--- src/rtl/hazard_ctrl_pkg.sv ---
// ============================================================================
//  Module      : hazard_ctrl_pkg
//  Description : Shared types and constants for the pipeline hazard controller.
//  Revision    : 1.0 - initial release
// ============================================================================
`default_nettype none

package hazard_ctrl_pkg;

    localparam int REG_IDX_W = 5;
    localparam logic [REG_IDX_W-1:0] REG_ZERO = '0;

    typedef enum logic [1:0] {
        RUN      = 2'd0,
        LU_STALL = 2'd1,
        MEM_WAIT = 2'd2
    } hz_state_t;

endpackage

`default_nettype wire

--- src/rtl/hazard_ctrl_cnt.sv ---
// ============================================================================
//  Module      : hazard_ctrl_cnt
//  Description : Saturating up-counter with synchronous clear and enable.
//  Revision    : 1.0 - initial release
// ============================================================================
`default_nettype none

module hazard_ctrl_cnt #(
    parameter int               WIDTH = 8,
    parameter logic [WIDTH-1:0] MAX   = '1
) (
    input  logic             clk,
    input  logic             rst,
    input  logic             i_en,
    input  logic             i_clr,
    output logic [WIDTH-1:0] o_cnt
);

    logic [WIDTH-1:0] r_cnt;

    // Clear wins over enable so an exit cycle never leaves a stale count.
    always_ff @(posedge clk or posedge rst) begin
        if (rst) begin
            r_cnt <= '0;
        end else if (i_clr) begin
            r_cnt <= '0;
        end else if (i_en && (r_cnt != MAX)) begin
            r_cnt <= r_cnt + WIDTH'(1);
        end
    end

    assign o_cnt = r_cnt;

endmodule

`default_nettype wire

--- src/rtl/hazard_ctrl.sv ---
// ============================================================================
//  Module      : hazard_ctrl
//  Description : Pipeline interlock/flush controller (load-use, dmem wait,
//                taken branch) for the 5-stage core.
//  Revision    : 1.0 - initial release
// ============================================================================
`default_nettype none

module hazard_ctrl
    import hazard_ctrl_pkg::*;
#(
    parameter int LU_STALL_CYCLES = 1,
    parameter int MAX_WAIT        = 64,
    parameter int CNT_W           = 32
) (
    input  logic                 clk,
    input  logic                 rst,
    input  logic [REG_IDX_W-1:0] rs1,
    input  logic [REG_IDX_W-1:0] rs2,
    input  logic                 D_USE_RS1,
    input  logic                 D_USE_RS2,
    input  logic [REG_IDX_W-1:0] exerd,
    input  logic                 E_MEMREAD,
    input  logic                 E_REGWRITE,
    input  logic                 E_BRTAKEN,
    input  logic                 dmem_busy,
    output logic                 pc_stall,
    output logic                 fd_stall,
    output logic                 de_stall,
    output logic                 em_stall,
    output logic                 fd_flush,
    output logic                 de_flush,
    output logic                 mem_timeout,
    output logic [CNT_W-1:0]     stall_cnt
);

    localparam int         WAIT_W  = $clog2(MAX_WAIT + 1);
    localparam logic [1:0] LU_LOAD = 2'(LU_STALL_CYCLES - 1);

    hz_state_t         r_state;
    hz_state_t         w_next;
    logic [1:0]        r_lu_cnt;
    logic              r_mem_timeout;
    logic [WAIT_W-1:0] w_wait_cnt;

    logic w_lu_hit;
    logic w_eval_run;
    logic w_lu_load;
    logic w_lu_dec;
    logic w_wait_en;
    logic w_wait_reach;
    logic w_pc, w_fd, w_de, w_em, w_fdf, w_def;

    assign w_lu_hit = E_MEMREAD && E_REGWRITE && (exerd != REG_ZERO) &&
                      ((D_USE_RS1 && (rs1 == exerd)) ||
                       (D_USE_RS2 && (rs2 == exerd)));

    always_ff @(posedge clk or posedge rst) begin
        if (rst) begin
            r_state <= RUN;
        end else begin
            r_state <= w_next;
        end
    end

    always_comb begin
        w_next     = r_state;
        w_eval_run = 1'b0;
        w_lu_load  = 1'b0;
        w_lu_dec   = 1'b0;
        w_pc       = 1'b0;
        w_fd       = 1'b0;
        w_de       = 1'b0;
        w_em       = 1'b0;
        w_fdf      = 1'b0;
        w_def      = 1'b0;

        case (r_state)
            RUN: begin
                w_eval_run = 1'b1;
            end
            LU_STALL: begin
                if (dmem_busy) begin
                    {w_pc, w_fd, w_de, w_em} = 4'b1111;
                end else begin
                    {w_pc, w_fd, w_def} = 3'b111;
                    w_lu_dec = 1'b1;
                    if (r_lu_cnt == 2'd1) begin
                        w_next = RUN;
                    end
                end
            end
            MEM_WAIT: begin
                if (dmem_busy) begin
                    {w_pc, w_fd, w_de, w_em} = 4'b1111;
                end else begin
                    // Leaving the freeze: this cycle is judged as a RUN cycle.
                    w_next     = RUN;
                    w_eval_run = 1'b1;
                end
            end
            default: begin
                w_next = RUN;
            end
        endcase

        if (w_eval_run) begin
            if (dmem_busy) begin
                {w_pc, w_fd, w_de, w_em} = 4'b1111;
                w_next = MEM_WAIT;
            end else if (E_BRTAKEN) begin
                {w_fdf, w_def} = 2'b11;
            end else if (w_lu_hit) begin
                {w_pc, w_fd, w_def} = 3'b111;
                if (LU_STALL_CYCLES > 1) begin
                    w_next    = LU_STALL;
                    w_lu_load = 1'b1;
                end
            end
        end

        if (rst) begin
            {w_pc, w_fd, w_de, w_em, w_fdf, w_def} = 6'b0;
        end
    end

    always_ff @(posedge clk or posedge rst) begin
        if (rst) begin
            r_lu_cnt <= 2'd0;
        end else if (w_lu_load) begin
            r_lu_cnt <= LU_LOAD;
        end else if (w_lu_dec) begin
            r_lu_cnt <= r_lu_cnt - 2'd1;
        end
    end

    // A busy cycle in LU_STALL is a freeze of the bubble sequence, not a
    // memory wait, so it neither counts nor clears the wait counter.
    assign w_wait_en    = dmem_busy && (r_state != LU_STALL);
    assign w_wait_reach = w_wait_en &&
                          ((32'(w_wait_cnt) + 32'd1) >= 32'(MAX_WAIT));

    hazard_ctrl_cnt #(
        .WIDTH (WAIT_W),
        .MAX   (WAIT_W'(MAX_WAIT))
    ) u_wait_cnt (
        .clk   (clk),
        .rst   (rst),
        .i_en  (w_wait_en),
        .i_clr (~dmem_busy),
        .o_cnt (w_wait_cnt)
    );

    always_ff @(posedge clk or posedge rst) begin
        if (rst) begin
            r_mem_timeout <= 1'b0;
        end else if (w_wait_reach) begin
            r_mem_timeout <= 1'b1;
        end
    end

    hazard_ctrl_cnt #(
        .WIDTH (CNT_W),
        .MAX   ('1)
    ) u_stall_cnt (
        .clk   (clk),
        .rst   (rst),
        .i_en  (w_pc),
        .i_clr (1'b0),
        .o_cnt (stall_cnt)
    );

    assign pc_stall    = w_pc;
    assign fd_stall    = w_fd;
    assign de_stall    = w_de;
    assign em_stall    = w_em;
    assign fd_flush    = w_fdf;
    assign de_flush    = w_def;
    assign mem_timeout = r_mem_timeout;

endmodule

`default_nettype wire

--- config.mk ---
export PLATFORM = asap7
export DESIGN_NAME = hazard_ctrl
export DESIGN_NICKNAME = d
export VERILOG_FILES = /design/src/rtl/hazard_ctrl_pkg.sv /design/src/rtl/hazard_ctrl_cnt.sv /design/src/rtl/hazard_ctrl.sv
export SDC_FILE = /design/constraint.sdc
export NUM_CORES = 1
export LEC_CHECK = 0
export BUFFER_PORTS_ARGS = -buffer_cell BUFx2_ASAP7_75t_R
export CORE_MARGIN = 1.2
export CORE_UTILIZATION = 47
export CORNER = TC
export CTS_CLUSTER_DIAMETER = 40
export DETAILED_ROUTE_END_ITERATION = 16
export GPL_TIMING_DRIVEN = 0
export PLACE_DENSITY_LB_ADDON = 0.25
export SETUP_SLACK_MARGIN = 40.0
export SYNTH_ARGS = -nofsm -noshare
export SYNTH_HDL_FRONTEND = slang
export SYNTH_SLANG_ARGS = --single-unit
--- constraint.sdc ---
# times in ps, capacitances in fF
create_clock -name clk -period 540 [get_ports clk]
set_clock_uncertainty 5 [all_clocks]
set_input_delay 108 -clock clk [delete_from_list [all_inputs] [get_ports clk]]
set_output_delay 108 -clock clk [all_outputs]
set_load 2 [all_outputs]
==> impl_results.md, run 1 <==
* Area share of and/or/nand/nor cells after synthesis at 0.233
* Postcts setup bufs at 0
* Worst slew margin at 0.645
* YS warnings at 1
* Final period util at 0.868
* Final WL at 693 µm
* Largest net degree at the start of global routing at 46
* Root Buffer: BUFx2
* WL M2 at 246 µm
* Die Y at 11.3 µm
* DRT iter0 DRCs at 78
* Part of the power in the clock network at 0.227
* Syn Area/Cell at 0.150 µm²
* Register area share after synthesis at 0.446
* Resize count post-CTS at 1
* Via count at 2598
* Post-synthesis compound-gate area fraction at 0.0401
* Max FO, Critical Path at 45
* All-Layer GR Usage at 0.0685
* Yosys top cell by area: DFFASRHQNx1
* #FFs+latches synth at 44
* Placed wire-length estimate at 546 µm
* Fin area at 46.4 µm²
* Critical Path Start Type: input pin
* Vias in the first global route at 2488
* Internal reg-to-reg setup slack at 190 ps
* Worst-margin pin slew at 114 ps
* Worst Hold Depth at 1
* Max Root-Sink Buffers at 2
* Critical Path RT at 427 ps
* Cell Area, Placed at 45.6 µm²
* Commonest cells after routing, fill and taps aside: BUFx2 (72), INVx1 (46), DFFASRHQNx1 (44), TIEHIx1 (44), XNOR2x1 (25)
* Fraction of layout cells with a size suffix above 1 at 0.323
* Setup crit end kind: primary output
* 1st-pass router iterations at 3
* Wire length on M4 at 75 µm
* Syn-to-layout area delta at 24.1%
* Top Ports at 62
* Crit path DAT at 356 ps
* Fmax at 2130 MHz
* # diodes at 0
* Setup_tns at 0 ps
* Crit Path Class: in2out
* DIE WIDTH at 11.3 µm
* Core Region at 76.5 µm²
* Final Hold Viols at 0
* Clk sinks at 44
* CTS H-tree lvls at 2
* Largest family of logic cells by synthesized area: simple AND/OR/NAND/NOR gates
* Starting density of the core at 0.489
* Peak VDD IR at 1.86 mV
* Share of the synthesized area in the top cell type at 0.446
* Drt drc at 0
* Hold buffers post-CTS at 0
* Worst skew pair latency at 56 ps
* Final Max Tran Viols at 0
* Sw Ratio at 0.349
* HP Class: reg2reg
* Row count at 32
* Final min period at 469 ps
* RD Place Congestion at 0.547
* DIE AREA at 128 µm²
* Worst reg-to-reg path cell count at 7
* Distinct cell type count after synthesis at 29
* Adder-Cell Fraction of Synth Area at 0
* P_sw at 0.0827 mW
* Worst-path clk slew at 42 ps
* I/O Buffers at 61
* Post-Syn Instances at 250
* Most area-consuming cells after synthesis: DFFASRHQNx1 (45%), XNOR2x1 (12%), XNOR2x2 (7.7%)
* Logic pwr share at 0.285
* Routed len/inst at 1.63 µm
* First-pass GRT wire length at 1130 µm
* Most common cell after layout, fill and taps aside: BUFx2
* Final net count at 384
* Wire length on M3 at 335 µm
* Cts bufs inserted at 5
* Overflow after GRT at 0
* Post-DR vias/cell at 6.10
* Sequential power share at 0.488
* Synthesized area at 37.4 µm²
* Final setup violation count at 0
* Outcome: complete, no violations
* Internal power at 0.154 mW
* RSZ-0062 raised after global routing: no
* XOR/XNOR Fraction of Synth Area at 0.198
* Cell Pwr Density at 5110 nW/µm²
* CTS tree: done
* Leakage at 34.4 nW
* Max Cap Viol at 0
* Antenna-violating nets left at 0
layer usage:
layer / part of all wire / up-vias / GRT usage
M7: 0 / - / 0
M5: 0.051 / 0 / 0.0274
M4: 0.11 / 36 / 0.0255
M2: 0.35 / 1443 / 0.150
M1: - / 966 / -
M3: 0.48 / 153 / 0.133
M6: 0 / 0 / 0
cells in the mapped netlist:
library cell / n
INVx2: 1
OA21x2: 3
BUFx3: 1
OAI21x1: 4
AND5x1: 6
AND4x1: 19
XNOR2x2: 18
TIEHIx1: 1
XNOR2x1: 25
AO21x1: 4
NOR2x1: 8
NAND2x1: 4
BUFx12f: 1
AND3x2: 1
OR4x1: 7
OR2x2: 5
AND2x2: 9
OR5x1: 7
AO32x1: 1
OR3x1: 4
BUFx6f: 1
NAND3x1: 1
DFFASRHQNx1: 44
BUFx2: 6
XOR2x2: 1
AOI22x1: 1
INVx1: 47
AOI21x1: 1
AND3x1: 19
worst paths after layout:
check,startpoint,to
worst min register to register,u_stall_cnt.o_cnt[9]$_DFFE_PP0P_,u_stall_cnt.o_cnt[9]$_DFFE_PP0P_
worst max-delay path,rst,pc_stall
worst min-delay path,u_stall_cnt.o_cnt[9]$_DFFE_PP0P_,u_stall_cnt.o_cnt[9]$_DFFE_PP0P_
worst max register to register,u_stall_cnt.o_cnt[1]$_DFFE_PP0P_,u_stall_cnt.o_cnt[15]$_DFFE_PP0P_
min in group asynchronous,rst,r_lu_cnt[0]$_DFFE_PP0P_
max in group asynchronous,rst,u_stall_cnt.o_cnt[2]$_DFFE_PP0P_
critical path: stages:
cell and delay, ps:
BUFx2 21, INVx4 40, OA21x2 42, NAND3x1 12
OA21x2 29, INVx1 15, BUFx2 36, BUFx2 26
BUFx2 20
per-stage QoR:
stage	hold slack [ps]	power [mW]	setup WS [ps]	util	instances
finish	54.8	0.237	71.4	0.607	426
global route	57.2	0.245	52.4	0.607	426
CTS	54.8	0.238	49.6	0.607	426
detailed placement	56.5	0.187	19.4	0.596	418
global placement	56.2	0.186	20.2	0.596	418
floorplan	54.1	0.164	89.6	-	293
power by group through the flow:
stage               Combinational [mW]  Sequential, mW  Clock [mW]
CTS                             0.0683           0.116      0.0540
detailed placement              0.0682           0.119           0
global placement                0.0674           0.119           0
global route                    0.0715           0.117      0.0564
finish                          0.0676           0.116      0.0539
floorplan                       0.0476           0.117           0
cell type report:
type / instances / area [µm²]
Fill cell: 447 / 30.1
Sequential cell: 44 / 16.7
Clock inverter: 1 / 0.0729
Buffer: 9 / 0.933
Timing Repair Buffer: 61 / 4.45
Inverter: 48 / 2.16
Tie cell: 44 / 1.92
Clock buffer: 7 / 0.714
Multi-Input combinational cell: 148 / 17.6
Tap cell: 64 / 1.87
state kept, by name (all words and copies together) (netlist names):
name	cells
mem_timeout	1
r_state	2
r_lu_cnt	2
u_stall_cnt.o_cnt	32
u_wait_cnt.o_cnt	7
kinds of logic (layout without fill, tap and decap cells):
logic type / Yosys count / after routing
AND/OR/NAND/NOR: 90 / 90
other: 1 / 44
AO/OA/AOI/OAI: 14 / 14
buffers and inverters: 57 / 126
XOR/XNOR: 44 / 44
flip-flops: 44 / 44
Note: power is estimated with default switching activity, not from simulation.
==> run 2: changes to the inputs <==
--- a/config.mk
+++ b/config.mk
@@ -7,12 +7,12 @@
 export LEC_CHECK = 0
 export BUFFER_PORTS_ARGS = -buffer_cell BUFx2_ASAP7_75t_R
 export CORE_MARGIN = 1.2
-export CORE_UTILIZATION = 47
+export CORE_UTILIZATION = 35
 export CORNER = TC
 export CTS_CLUSTER_DIAMETER = 40
 export DETAILED_ROUTE_END_ITERATION = 16
 export GPL_TIMING_DRIVEN = 0
-export PLACE_DENSITY_LB_ADDON = 0.25
+export PLACE_DENSITY_LB_ADDON = 0.08
 export SETUP_SLACK_MARGIN = 40.0
 export SYNTH_ARGS = -nofsm -noshare
 export SYNTH_HDL_FRONTEND = slang
==> constraint.sdc (replaced) <==
# times in ps, capacitances in fF
create_clock -name clk -period 400 [get_ports clk]
set_clock_uncertainty 5 [all_clocks]
set_input_delay 80 -clock clk [delete_from_list [all_inputs] [get_ports clk]]
set_output_delay 80 -clock clk [all_outputs]
set_load 2 [all_outputs]
==> run 2 against run 1 <==
Die area grew 27%. First-iteration DRC count shrank 55%. Combinational power grew 48%. Critical path depth is the same. Critical path type unchanged. Clock power grew 24%. Sequential power grew 34%. Hold slack lost 24 ps.
==> impl_results.md, run 2 (same netlist as run 1, synthesis figures left out) <==
* Setup_tns at 0 ps (unchanged)
* Number of flip-flops in the largest register at 32 (unchanged)
* Crit path DAT at 272 ps (-84 ps)
* DRT iter0 DRCs at 35 (-55%)
* Worst-path clk slew at 39 ps (-3 ps)
* Worst stage delay on the critical path at 47 ps (+4 ps)
* Clk sinks at 44 (unchanged)
* Overall power consumption at 0.322 mW (+36%)
* Critical Path Start Type: input pin
* Via count at 2574 (-0.92%)
* Row count at 37 (+16%)
* Final Max Tran Viols at 0 (unchanged)
* Leakage at 36.5 nW (+6.1%)
* Final setup violation count at 0 (unchanged)
* Final Hold Viols at 0 (unchanged)
* Commonest cells after routing, fill and taps aside: BUFx2 (67), INVx1 (45), DFFASRHQNx1 (44), TIEHIx1 (44), XNOR2x1 (25)
* DIE WIDTH at 12.7 µm (+13%)
* Placed wire-length estimate at 568 µm (+4.1%)
* Final min period at 357 ps
* Vias in the first global route at 2612 (+5.0%)
* Worst-margin pin slew at 70.3 ps (-43.2 ps)
* Worst slew margin at 0.780 (+0.135)
* Root Buffer: BUFx2
* Crit Path Class: in2out
* I/O Buffers at 61 (unchanged)
* Fraction of layout cells with a size suffix above 1 at 0.347 (+0.0236)
* Reg-to-reg startpoint: u_stall_cnt.o_cnt[3]$_DFFE_PP0P_
* Final worst setup slack at 43.3 ps (-28.1 ps)
* Largest net degree at the start of global routing at 23 (-50%)
* Post-DR vias/cell at 5.77 (-5.4%)
* RD Place Congestion at 0.530 (-3.2%)
* Peak VDD IR at 2.54 mV (+37%)
* Buf/Inv on CP at 5 (-1)
* DIE AREA at 162 µm² (+27%)
* Cell Pwr Density at 6710 nW/µm² (+31%)
* Fillers at 595 (+33%)
* Critical Path RT at 315 ps (-112 ps)
* Family with the most delay on the worst path: simple AND/OR/NAND/NOR gates
* Worst reg-to-reg path cell count at 7 (unchanged)
* RSZ-0062 raised after global routing: yes
* Cts bufs inserted at 5 (unchanged)
* First-pass GRT wire length at 1250 µm (+11%)
* Max FO, Critical Path at 5 (-89%)
* Starting density of the core at 0.365 (-0.124)
* Most common cell after layout, fill and taps aside: BUFx2
* Syn-to-layout area delta at 28.3%
* Fmax at 2800 MHz
* CP cell instances: BUFx6f -> OR5x1 -> AND3x2 -> NAND3x1 -> OA21x2 -> INVx2 -> BUFx6f -> BUFx6f -> BUFx6f
* Drt drc at 0 (unchanged)
* Max Root-Sink Buffers at 2 (unchanged)
* Pre-CTS setup slack at -21.5 ps (-40.9 ps)
* Final core occ at 0.468 (-0.138)
* Worst reg2reg path endpoint: u_stall_cnt.o_cnt[15]$_DFFE_PP0P_
* Core Region at 102 µm² (+34%)
* All-Layer GR Usage at 0.0595 (-0.00893)
* Routed len/inst at 1.74 µm (+6.8%)
* Slowest cell on the critical path: OR5x1
* Hold_ws at 30.8 ps (-23.9 ps)
* 1st-pass router iterations at 4 (+1)
* Internal reg-to-reg setup slack at 52 ps (-138 ps)
* HP Class: in2async
* Outcome: complete, no violations
* Setup crit end kind: primary output
* CTS tree: done
* Max Cap Viol at 0 (unchanged)
* # diodes at 0 (unchanged)
* Final WL at 775 µm (+12%)
* Cell mode on critical path: BUFx6f
* Top Ports at 62 (unchanged)
* Worst skew pair latency at 55 ps (about the same)
* Overflow after GRT at 0 (unchanged)
* Final period util at 0.892
* Die Y at 12.7 µm (+13%)
* Final net count at 394 (+2.6%)
* CTS H-tree lvls at 2 (unchanged)
* Antenna-violating nets left at 0 (unchanged)
## run 2: worst max path at each step
| stage | start | endpoint | slack, ps | cells past startpoint |
|---|---|---|---|---|
| 2_1_floorplan | rst | pc_stall | 46 | 7 |
| 3_3_place_gp | rst | pc_stall | -21 | 9 |
| 3_5_place_dp | rst | pc_stall | -22 | 9 |
| 4_1_cts | r_state[0]$_DFF_PP0_ | pc_stall | 38 | 7 |
| 5_1_grt | r_state[0]$_DFF_PP0_ | pc_stall | 34 | 7 |
| 6_report | exerd[0] | pc_stall | 43 | 9 |
## run 2: area by class of cell
| cell class | instances | area [µm²] | area share |
|---|---|---|---|
| Tap cell | 74 | 2.16 | 0.0449 |
| Clock buffer | 8 | 0.685 | 0.0143 |
| Inverter | 48 | 2.23 | 0.0465 |
| Multi-Input combinational cell | 148 | 17.7 | 0.368 |
| Timing Repair Buffer | 69 | 5.42 | 0.113 |
| Tie cell | 44 | 1.92 | 0.0401 |
| Buffer | 9 | 1.08 | 0.0225 |
| Timing Repair inverter | 2 | 0.175 | 0.00364 |
| Sequential cell | 44 | 16.7 | 0.347 |
## run 2: stage by stage
step                cell area (µm²)  instances
finish                         48.0        446
global route                   48.0        446
CTS                            47.6        444
detailed placement             45.9        428
global placement               45.9        428
floorplan                      39.3        293
## run 2: power by group
| part | internal (mW) | switching [mW] |
|---|---|---|
| clock | 0.0260 | 0.0408 |
| combinational | 0.0520 | 0.0479 |
| sequential | 0.132 | 0.0235 |
| total | 0.210 | 0.112 |
## run 2: layer usage
metal / wire (µm) / track usage
M7: 0 / 0
M3: 378 / 0.116
M2: 305 / 0.134
M4: 56 / 0.0202
M5: 35 / 0.0215
M6: 0 / 0
## run 2: repair_timing
action	in CTS	in global routing
endpoints found under the hold margin	0	0
setup endpoints to repair	2	14
hold buffers	0	0
cloned	2	0
setup buffers	6	2
gates resized for setup	12	9
pin swaps	4	5
